`src/rtl/insn_encoder_if.sv`:
```
// Request/response bus of the RV32I instruction encoder.
// The master drives requests and accepts words; the slave is the encoder.
interface insn_encoder_if #(
  parameter int unsigned DWIDTH = 32
);
  logic              in_valid;
  logic              in_ready;
  logic [6:0]        opcode;
  logic [4:0]        rd;
  logic [4:0]        rs1;
  logic [4:0]        rs2;
  logic [2:0]        funct3;
  logic [6:0]        funct7;
  logic [DWIDTH-1:0] imm;
  logic              out_valid;
  logic              out_ready;
  logic [DWIDTH-1:0] insn;
  logic              err;

  modport master (
    output in_valid, opcode, rd, rs1, rs2, funct3, funct7, imm, out_ready,
    input  in_ready, out_valid, insn, err
  );

  modport slave (
    input  in_valid, opcode, rd, rs1, rs2, funct3, funct7, imm, out_ready,
    output in_ready, out_valid, insn, err
  );
endinterface

```
`src/rtl/insn_encoder.sv`:
```
// RV32I instruction encoder: packs opcode, register fields and a 32-bit
// immediate into an instruction word through a 2-stage valid/ready pipeline,
// counting output handshakes.
// Optional feature macro: IENC_RANGE_CHECK_EN -- flags out-of-range immediates
// and unknown opcodes; flagged requests emit a NOP with err set.
module insn_encoder #(
  parameter int unsigned DWIDTH    = 32,
  parameter int unsigned CNT_WIDTH = 32
) (
  input  logic                 clk_i,
  input  logic                 rst_ni,
  insn_encoder_if.slave        bus,
  output logic [CNT_WIDTH-1:0] enc_count_o
);

  localparam logic [6:0] OP_LUI    = 7'b0110111;
  localparam logic [6:0] OP_AUIPC  = 7'b0010111;
  localparam logic [6:0] OP_JAL    = 7'b1101111;
  localparam logic [6:0] OP_JALR   = 7'b1100111;
  localparam logic [6:0] OP_BRANCH = 7'b1100011;
  localparam logic [6:0] OP_LOAD   = 7'b0000011;
  localparam logic [6:0] OP_STORE  = 7'b0100011;
  localparam logic [6:0] OP_IMM    = 7'b0010011;
  localparam logic [6:0] OP_OP     = 7'b0110011;

  localparam logic [DWIDTH-1:0] NOP_WORD = DWIDTH'(32'h0000_0013);

  typedef enum logic [2:0] {
    FMT_R   = 3'd0,
    FMT_I   = 3'd1,
    FMT_ISH = 3'd2,
    FMT_S   = 3'd3,
    FMT_B   = 3'd4,
    FMT_U   = 3'd5,
    FMT_J   = 3'd6
  } fmt_e;

  typedef struct packed {
    fmt_e              fmt;
    logic [6:0]        op;
    logic [4:0]        rd;
    logic [4:0]        rs1;
    logic [4:0]        rs2;
    logic [2:0]        f3;
    logic [6:0]        f7;
    logic [DWIDTH-1:0] imm;
    logic              err;
  } s1_t;

  logic                 s1_v_q, s1_v_d;
  s1_t                  s1_q, s1_d;
  logic                 s2_v_q, s2_v_d;
  logic [DWIDTH-1:0]    insn_q, insn_d;
  logic                 err_q, err_d;
  logic [CNT_WIDTH-1:0] cnt_q, cnt_d;

  fmt_e                 fmt_c;
  logic                 err_c;
  s1_t                  req_c;
  logic [DWIDTH-1:0]    word_c;
  logic                 s2_ready_c;
  logic                 s1_ready_c;

  // A stage can load when empty or when its contents leave this cycle.
  assign s2_ready_c = !s2_v_q || bus.out_ready;
  assign s1_ready_c = !s1_v_q || s2_ready_c;

  assign bus.in_ready  = s1_ready_c;
  assign bus.out_valid = s2_v_q;
  assign bus.insn      = insn_q;
  assign bus.err       = err_q;
  assign enc_count_o   = cnt_q;

  // Classify the incoming request into an encoding format.
  always_comb begin
    fmt_c = FMT_R;
    case (bus.opcode)
      OP_LUI, OP_AUIPC:  fmt_c = FMT_U;
      OP_JAL:            fmt_c = FMT_J;
      OP_JALR, OP_LOAD:  fmt_c = FMT_I;
      OP_IMM:            fmt_c = (bus.funct3 == 3'b001 || bus.funct3 == 3'b101) ? FMT_ISH : FMT_I;
      OP_BRANCH:         fmt_c = FMT_B;
      OP_STORE:          fmt_c = FMT_S;
      default:           fmt_c = FMT_R;
    endcase
  end

`ifdef IENC_RANGE_CHECK_EN
  // Flag immediates that do not fit their field and opcodes we cannot encode.
  always_comb begin
    err_c = 1'b0;
    case (fmt_c)
      FMT_I, FMT_S: err_c = !((&bus.imm[31:11]) || !(|bus.imm[31:11]));
      FMT_B:        err_c = !((&bus.imm[31:12]) || !(|bus.imm[31:12])) || bus.imm[0];
      FMT_J:        err_c = !((&bus.imm[31:20]) || !(|bus.imm[31:20])) || bus.imm[0];
      FMT_U:        err_c = |bus.imm[11:0];
      FMT_ISH:      err_c = |bus.imm[31:5];
      default:      err_c = 1'b0;
    endcase
    if (!(bus.opcode inside {OP_LUI, OP_AUIPC, OP_JAL, OP_JALR, OP_BRANCH,
                             OP_LOAD, OP_STORE, OP_IMM, OP_OP})) begin
      err_c = 1'b1;
    end
  end
`else
  assign err_c = 1'b0;
`endif

  // Bundle the request for stage 1.
  always_comb begin
    req_c     = '0;
    req_c.fmt = fmt_c;
    req_c.op  = bus.opcode;
    req_c.rd  = bus.rd;
    req_c.rs1 = bus.rs1;
    req_c.rs2 = bus.rs2;
    req_c.f3  = bus.funct3;
    req_c.f7  = bus.funct7;
    req_c.imm = bus.imm;
    req_c.err = err_c;
  end

  // Assemble the instruction word from the stage-1 contents.
  always_comb begin
    word_c = {s1_q.f7, s1_q.rs2, s1_q.rs1, s1_q.f3, s1_q.rd, s1_q.op};
    case (s1_q.fmt)
      FMT_U:   word_c = {s1_q.imm[31:12], s1_q.rd, s1_q.op};
      FMT_J:   word_c = {s1_q.imm[20], s1_q.imm[10:1], s1_q.imm[11], s1_q.imm[19:12],
                         s1_q.rd, s1_q.op};
      FMT_I:   word_c = {s1_q.imm[11:0], s1_q.rs1, s1_q.f3, s1_q.rd, s1_q.op};
      FMT_ISH: word_c = {s1_q.f7, s1_q.imm[4:0], s1_q.rs1, s1_q.f3, s1_q.rd, s1_q.op};
      FMT_B:   word_c = {s1_q.imm[12], s1_q.imm[10:5], s1_q.rs2, s1_q.rs1, s1_q.f3,
                         s1_q.imm[4:1], s1_q.imm[11], s1_q.op};
      FMT_S:   word_c = {s1_q.imm[11:5], s1_q.rs2, s1_q.rs1, s1_q.f3, s1_q.imm[4:0], s1_q.op};
      default: word_c = {s1_q.f7, s1_q.rs2, s1_q.rs1, s1_q.f3, s1_q.rd, s1_q.op};
    endcase
    if (s1_q.err) begin
      word_c = NOP_WORD;
    end
  end

  // Next-state for both pipeline stages and the handshake counter.
  always_comb begin
    s1_v_d = s1_v_q;
    s1_d   = s1_q;
    s2_v_d = s2_v_q;
    insn_d = insn_q;
    err_d  = err_q;
    cnt_d  = cnt_q;
    if (s2_ready_c) begin
      s2_v_d = s1_v_q;
      if (s1_v_q) begin
        insn_d = word_c;
        err_d  = s1_q.err;
      end
    end
    if (s1_ready_c) begin
      s1_v_d = bus.in_valid;
      if (bus.in_valid) begin
        s1_d = req_c;
      end
    end
    if (s2_v_q && bus.out_ready) begin
      cnt_d = cnt_q + CNT_WIDTH'(1);
    end
  end

  // Pipeline and counter registers.
  always_ff @(posedge clk_i or negedge rst_ni) begin
    if (!rst_ni) begin
      s1_v_q <= 1'b0;
      s1_q   <= '0;
      s2_v_q <= 1'b0;
      insn_q <= '0;
      err_q  <= 1'b0;
      cnt_q  <= '0;
    end else begin
      s1_v_q <= s1_v_d;
      s1_q   <= s1_d;
      s2_v_q <= s2_v_d;
      insn_q <= insn_d;
      err_q  <= err_d;
      cnt_q  <= cnt_d;
    end
  end

endmodule

```
`src/flat_wrapper.sv`:
```
// flat-port wrapper written by rule: the top's interface ports become plain ports
module insn_encoder_flat 
#(
  parameter int unsigned DWIDTH    = 32,
  parameter int unsigned CNT_WIDTH = 32
)
  (clk_i, rst_ni, enc_count_o, bus_in_valid, bus_opcode, bus_rd, bus_rs1, bus_rs2, bus_funct3, bus_funct7, bus_imm, bus_out_ready, bus_in_ready, bus_out_valid, bus_insn, bus_err);
  insn_encoder_if #(.DWIDTH(DWIDTH)) bus_i ();
  input  logic clk_i;
  input  logic rst_ni;
  output logic [CNT_WIDTH-1:0] enc_count_o;
  input wire logic [$bits(bus_i.in_valid)-1:0] bus_in_valid;
  input wire logic [$bits(bus_i.opcode)-1:0] bus_opcode;
  input wire logic [$bits(bus_i.rd)-1:0] bus_rd;
  input wire logic [$bits(bus_i.rs1)-1:0] bus_rs1;
  input wire logic [$bits(bus_i.rs2)-1:0] bus_rs2;
  input wire logic [$bits(bus_i.funct3)-1:0] bus_funct3;
  input wire logic [$bits(bus_i.funct7)-1:0] bus_funct7;
  input wire logic [$bits(bus_i.imm)-1:0] bus_imm;
  input wire logic [$bits(bus_i.out_ready)-1:0] bus_out_ready;
  output wire logic [$bits(bus_i.in_ready)-1:0] bus_in_ready;
  output wire logic [$bits(bus_i.out_valid)-1:0] bus_out_valid;
  output wire logic [$bits(bus_i.insn)-1:0] bus_insn;
  output wire logic [$bits(bus_i.err)-1:0] bus_err;
  assign bus_i.in_valid = bus_in_valid;
  assign bus_i.opcode = bus_opcode;
  assign bus_i.rd = bus_rd;
  assign bus_i.rs1 = bus_rs1;
  assign bus_i.rs2 = bus_rs2;
  assign bus_i.funct3 = bus_funct3;
  assign bus_i.funct7 = bus_funct7;
  assign bus_i.imm = bus_imm;
  assign bus_i.out_ready = bus_out_ready;
  assign bus_in_ready = bus_i.in_ready;
  assign bus_out_valid = bus_i.out_valid;
  assign bus_insn = bus_i.insn;
  assign bus_err = bus_i.err;
  insn_encoder #(.DWIDTH(DWIDTH), .CNT_WIDTH(CNT_WIDTH)) u_core (.clk_i(clk_i), .rst_ni(rst_ni), .bus(bus_i), .enc_count_o(enc_count_o));
endmodule
```
`config.mk`:
```
export PLATFORM = asap7
export DESIGN_NAME = insn_encoder_flat
export DESIGN_NICKNAME = d
export VERILOG_FILES = /design/src/rtl/insn_encoder_if.sv /design/src/rtl/insn_encoder.sv /design/src/flat_wrapper.sv
export SDC_FILE = /design/constraint.sdc
export NUM_CORES = 1
export LEC_CHECK = 0
export ABC_AREA = 1
export BUFFER_PORTS_ARGS = -buffer_cell BUFx3_ASAP7_75t_R
export CAP_MARGIN = 20
export CORE_MARGIN = 1.5
export CORE_UTILIZATION = 59
export CORNER = BC
export CTS_BUF_LIST = BUFx4_ASAP7_75t_R
export DETAILED_ROUTE_END_ITERATION = 10
export GPL_TIMING_DRIVEN = 0
export PLACE_DENSITY = 0.86
export SYNTH_ARGS = -nofsm -noshare
export SYNTH_HDL_FRONTEND = slang
export SYNTH_SLANG_ARGS = --single-unit
```
`constraint.sdc`:
```
# times in ps, capacitances in fF
create_clock -name clk_i -period 208 [get_ports clk_i]
set_clock_uncertainty 5 [all_clocks]
set_input_delay 10.4 -clock clk_i [delete_from_list [all_inputs] [get_ports clk_i]]
set_output_delay 10.4 -clock clk_i [all_outputs]
set_load 1 [all_outputs]
```
==> results.yml, run 1 <==
outcome:
  violations: "negative setup slack"
  status: "complete, but fails checks"
synthesis:
  synth_xor_xnor_area_share_pct: 3.87
  synth.ff_latch_count: 133
  synthDominantAreaCellType: "DFFASRHQNx1"
  synth-adder-area-share_pct: 0
  netlist-cell-type-count: 36
  ys_async_rst_share_pct: 100
  netlist.area_leader.share_pct: 49.4
  synth_simple_gate_area_share_pct: 22.4
  area_fraction_in_compound_gates_after_synthesis_pct: 16.4
  synth_sequential_area_ratio_pct: 49.4
  synthesis.area_per_instance_um2: 0.145
  synth.cell_area_um2: 102
  yosys-top-cells-area: "DFFASRHQNx1, NOR2x1, AO21x1, INVx1, AOI22x1"
  dominant_combinational_cell_family_by_area_after_synthesis: "simple AND/OR/NAND/NOR gates"
  synthMostInstantiatedCell: "DFFASRHQNx1"
  post_synth_most_frequent_cells: "DFFASRHQNx1, INVx1, NOR2x1"
  synth_flop_cell: "DFFASRHQNx1"
  synthesis.yosys.warnings: 1
  postSynthCellCount: 702
worst_setup_path:
  regToRegSetupSlack_ps: -1
  reg2reg_from: "u_core.s1_q[66]$_DFFE_PN0P_"
  r2r-end: "u_core.bus.insn[14]$_DFFE_PN0P_"
  required_ps: 244
  crit_path_end_kind: "flop"
  worst_ep_arrival_time_ps: 246
  critPathCapture: "u_core.bus.insn[14]$_DFFE_PN0P_"
  timing_worst_setup_path_type: "flop to flop"
  worst-path-max-fanout: 10
  startpoint_class: "flop"
  r2r_cells: 6
  worst_setup_sp: "u_core.s1_q[66]$_DFFE_PN0P_"
clock_network:
  cts.clk_slew.worst_paths_ps: 18
  cts-root-buf: "BUFx4"
  clkLatencyLatePin_ps: 56
  cts.htree.levels: 4
  cts.sink_count: 133
  cts_made_buffers: 17
  ctsLongestPathBuffers: 2
  clock_tree_from_tritoncts: "built"
pwr:
  pwr_density_cell_mw_per_mm2: 18900
  leakage_uw: 0.0743
  power.ir.vdd_worst_uv: 6920
  total_power_uw: 2770
sta:
  period_share_pct: 101
  timing.max_slew.rel_slack_pct: 60.3
  setup_repair_after_global_routing_missed_its_margin: "true"
  postLayoutSetupSlackWorst_ps: -1.33
  finalSetupTns_ps: -5.15
  finalMaxSlewViolations: 0
  clock.fmax_mhz: 4780
  setup_viol: 7
  hold_violations: 0
  min_period_ps: 209
  tightest_slew_ps: 127
route:
  ant_nets: 0
  drt_first_iter_violations: 205
  routedWlPerCell_um: 2.21
  route.vias.total: 9167
  first_pass_iters: 6
  number_of_remaining_drc_errors: 0
  totalWireLength_um: 3030
  viasPerCell: 6.70
min_path:
  hp-start: "bus_opcode[2]"
  hp-class: "primary input to flop"
final_layout:
  n_fill_cell: 581
  final_net_count: 1328
  layout.cells.non_filler: 1369
  multiInputGateArea_um2: 43.9
  insertedDiodeCount: 0
  synthToLayoutAreaGrowth_pct: 43.3
  area.sequential_um2: 50.4
  final_layout_size_suffix_gt1_share_pct: 44.1
place:
  dp_cells: 1065
  io_buffer_count: 133
  gpl.final_weighted_congestion: 0.568
  hpwl_um: 1680
global_route:
  grt_first_pass_wirelength_um: 4220
  largest_net_degree_at_the_start_of_global_routing: 55
  grt_overflow: 0
  globalRouteTotalUtil_pct: 12.6
  first_global_vias: 8142
floorplan:
  fp.dieH_um: 16.2
  boundaryPins: 135
  overall_die_area_um2: 261
  die_x_um: 16.2
  core_region_area_um2: 170
  floorplan.initialDensity_pct: 60.0
  fp-row-count: 48
run:
  drv.max_cap_violation_count: 0
cell type report:
| cell class | count | area share (%) |
|---|---|---|
| sequential | 133 | 34.5 |
| multi-input combinational | 415 | 30.0 |
| timing repair buffer | 405 | 22.0 |
| inverter | 130 | 4.08 |
| tie | 134 | 4.01 |
| tap | 96 | 1.91 |
| buffer | 24 | 1.49 |
| clock buffer | 19 | 1.33 |
| clock inverter | 13 | 0.708 |
cells in the final DEF, fill, tap and decap left out, types with 8 or more instances in the layout:
cell	instances
AND3x1	16
DFFASRHQNx1	133
NAND2x1	38
AOI22x1	25
AOI21x1	9
AND2x2	37
BUFx3	143
NAND3x1	17
INVx1	118
TIEHIx1	133
AO21x1	91
INVx2	13
XOR2x2	17
BUFx4	19
NOR2x1	96
BUFx2	278
NOR3x1	8
OA21x2	19
flip-flops by register name, summed over array words and instances, names as in the netlist:
| name | cells |
|---|---|
| u_core.bus.insn | 32 |
| u_core.enc_count_o | 32 |
| u_core.bus.out_valid | 1 |
| u_core.s1_q | 67 |
| u_core.s1_v_q | 1 |
stage by stage:
step	worst slack, ps	utilization, %	hold WS [ps]	instance area [um2]
3_3_place_gp	4.21	71.9	19.3	122
3_5_place_dp	3.09	72.3	16.5	123
6_report	-1.33	86.0	1.93	146
4_1_cts	0.835	83.4	-15.7	142
5_1_grt	-4.10	86.0	0.859	146
2_1_floorplan	22.2	-	-11.5	108
repair_timing:
item,CTS,global route
resized for setup,0,3
endpoints found under the hold margin,157,22
setup buffers,0,7
hold buffers,220,43
endpoints found under the setup margin,0,25
critical path, stage by stage, from the launching register on:
cell and delay (ps):
DFFASRHQNx1 61, INVx2 21, NAND2x1 20, NAND2x1 20, BUFx3 27, AO21x1 23, AOI22x1 11
worst min path at each step:
| stage | endpoint | slack, ps | cells past startpoint |
|---|---|---|---|
| 6_report | u_core.s1_q[60]$_DFFE_PN0P_ | 2 | 6 |
| 3_3_place_gp | u_core.s1_q[55]$_DFFE_PN0P_ | 19 | 2 |
| 4_1_cts | u_core.s1_q[33]$_DFFE_PN0P_ | -16 | 4 |
| 3_5_place_dp | u_core.bus.insn[22]$_DFFE_PN0P_ | 16 | 1 |
| 2_1_floorplan | u_core.bus.insn[0]$_DFFE_PN0P_ | -12 | 0 |
| 5_1_grt | u_core.s1_q[60]$_DFFE_PN0P_ | 0.9 | 6 |
per-layer routing:
metal  global-route usage, %  wire [um]  up-vias
M2                      26.5        840     4799
M6                         0          0        0
M7                         0          0        -
M3                      26.2       1590      999
M4                      4.05        424      183
M5                      4.84        178        0
M1                         -          -     3186
cells by family (layout without fill, tap and decap cells):
kind of cell,Yosys count,count (layout)
XOR/XNOR,24,24
AND/OR/NAND/NOR,230,231
AO/OA/AOI/OAI,159,160
other,2,134
flip-flops,133,133
buffers and inverters,154,591
where the power goes:
group | switching (uW) | internal (uW) | leakage [uW]
clock | 396 | 250 | 0.00218
combinational | 501 | 497 | 0.0567
sequential | 130 | 995 | 0.0155
Power figures use the tool's default switching activity.
==> run 2, diff against run 1 <==
CORE_MARGIN = unset   (was 1.5)
CORE_UTILIZATION = 30   (was 59)
CTS_CLUSTER_SIZE = 10   (was unset)
PLACE_DENSITY = 0.52   (was 0.86)
==> results.yml, run 2 (synthesis results as in run 1) <==
global_route:
  largest_net_degree_at_the_start_of_global_routing: 55
  globalRouteTotalUtil_pct: 7.58
  grt_overflow: 0
  grt_first_pass_wirelength_um: 3920
  first_global_vias: 7734
sta:
  postLayoutSetupSlackWorst_ps: 6.86
  finalSetupTns_ps: 0
  hold_violations: 0
  timing.max_slew.rel_slack_pct: 60.3
  setup_viol: 0
  setup_repair_after_global_routing_missed_its_margin: "true"
  min_period_ps: 201
  clock.fmax_mhz: 4970
  period_share_pct: 96.7
  tightest_slew_ps: 127
  fin_hold_ws_ps: 4.36
  finalMaxSlewViolations: 0
floorplan:
  die_x_um: 20.4
  overall_die_area_um2: 418
  fp.dieH_um: 20.4
  fp-row-count: 68
  boundaryPins: 135
  floorplan.initialDensity_pct: 30.2
  core_region_area_um2: 338
final_layout:
  regMostFlops: "u_core.s1_q"
  final_core_util_pct: 43.5
  largest_register_ff_count: 67
  final_net_count: 1327
  synthToLayoutAreaGrowth_pct: 44.0
  commonest_cells_after_routing_fill_and_taps_aside: "BUFx2, BUFx3, DFFASRHQNx1, TIEHIx1, INVx1"
  mostFrequentLayoutCell: "BUFx2"
  n_fill_cell: 1788
  insertedDiodeCount: 0
  final_layout_size_suffix_gt1_share_pct: 44.0
place:
  gpl.final_weighted_congestion: 0.550
  preCtsSetupSlack_ps: -2.52
  hpwl_um: 1780
  io_buffer_count: 133
route:
  first_pass_iters: 4
  route.vias.total: 8066
  number_of_remaining_drc_errors: 0
  ant_nets: 0
  routedWlPerCell_um: 1.83
  drt_first_iter_violations: 96
  totalWireLength_um: 2580
  viasPerCell: 5.73
worst_setup_path:
  r2r-end: "u_core.enc_count_o[18]$_DFFE_PN0P_"
  worst_ep_arrival_time_ps: 239
  crit_path_end_kind: "flop"
  reg2reg_from: "u_core.bus.out_valid$_DFFE_PN0P_"
  regToRegSetupSlack_ps: 7
  required_ps: 246
  r2r_cells: 5
  timing_worst_setup_path_type: "flop to flop"
  worst-path-max-fanout: 9
  startpoint_class: "flop"
  critPathCapture: "u_core.enc_count_o[18]$_DFFE_PN0P_"
  worst_setup_sp: "u_core.bus.out_valid$_DFFE_PN0P_"
pwr:
  intPower_uw: 1730
  leakage_uw: 0.0740
  combinationalPowerShare_pct: 35.4
  total_switching_power_uw: 972
  part_of_the_total_power_dissipated_in_sequential_elements_pct: 41.2
  pwr_density_cell_mw_per_mm2: 18400
  netSwitchingFraction_pct: 36.0
  power.ir.vdd_worst_uv: 4920
  clock_power_share_pct: 23.4
clock_network:
  cts.htree.levels: 4
  ctsLongestPathBuffers: 2
  cts.clk_slew.worst_paths_ps: 18
  clkLatencyLatePin_ps: 58
  cts.sink_count: 133
  cts-root-buf: "BUFx4"
  clock_tree_from_tritoncts: "built"
  cts_made_buffers: 17
min_path:
  hp-class: "primary input to flop"
  worstHoldPathCells: 6
outcome:
  status: "complete, no violations"
run:
  drv.max_cap_violation_count: 0
-- run 2: cell types whose count changed in the layout (fill, tap and decap cells not counted), sizes merged --
cell   delta
NOR3      -1
AOI21     -1
INV       +1
-- run 2: power by group through the flow --
stage | Combinational [uW] | Clock, uW | Sequential, uW
final | 956 | 634 | 1110
after global routing | 1010 | 672 | 1120
after CTS | 935 | 645 | 1120
after detailed placement | 837 | 0 | 1140
after global placement | 829 | 0 | 1140
after floorplan | 570 | 0 | 1120
-- run 2: cell type report --
cell class	count	area (um2)	share of cell area, %
sequential	133	50.4	34.3
multi-input combinational	413	43.5	29.6
timing repair buffer	406	32.2	21.9
inverter	130	5.95	4.05
tie	134	5.86	3.99
tap	136	3.97	2.70
buffer	24	2.08	1.42
clock buffer	18	1.84	1.25
clock inverter	14	1.08	0.734
-- run 2: per-layer routing --
layer | up-vias | track usage [%] | wire, um
M1 | 3178 | - | -
M2 | 4464 | 16.8 | 1020
M3 | 342 | 15.8 | 1290
M4 | 78 | 2.61 | 179
M5 | 2 | 1.78 | 80
M6 | 2 | 0 | 0
M7 | - | 0 | 2
-- run 2: through the flow --
stage,cell area (um2),power (uW),std cells
after floorplan,108,1690,834
after global placement,123,1970,1103
after detailed placement,124,1980,1105
after CTS,144,2700,1366
after global routing,147,2800,1408
final,147,2700,1408
-- run 2: repair_timing --
item / in CTS / in global routing
hold buffers: 228 / 37
setup endpoints to repair: 4 / 36
resized for setup: 0 / 1
pin swaps: 0 / 1
hold endpoints to repair: 119 / 19
setup buffers: 1 / 5
-- run 2: worst min path at each step --
stage	from	endpoint	slack (ps)
2_1_floorplan	rst_ni	u_core.bus.insn[0]$_DFFE_PN0P_	-12
3_3_place_gp	bus_in_valid	u_core.s1_v_q$_DFFE_PN0P_	19
3_5_place_dp	bus_in_valid	u_core.s1_v_q$_DFFE_PN0P_	19
4_1_cts	bus_imm[9]	u_core.s1_q[10]$_DFFE_PN0P_	-19
5_1_grt	bus_opcode[4]	u_core.s1_q[62]$_DFFE_PN0P_	0.9
6_report	bus_opcode[4]	u_core.s1_q[62]$_DFFE_PN0P_	4
-- run 2: critical path, cell delays in order, from the launching register on --
cell and delay (ps):
DFFASRHQNx1 54, NOR2x2 26, NAND3x2 26, NOR3x2 30, NAND2x1 17, XOR2x2 26
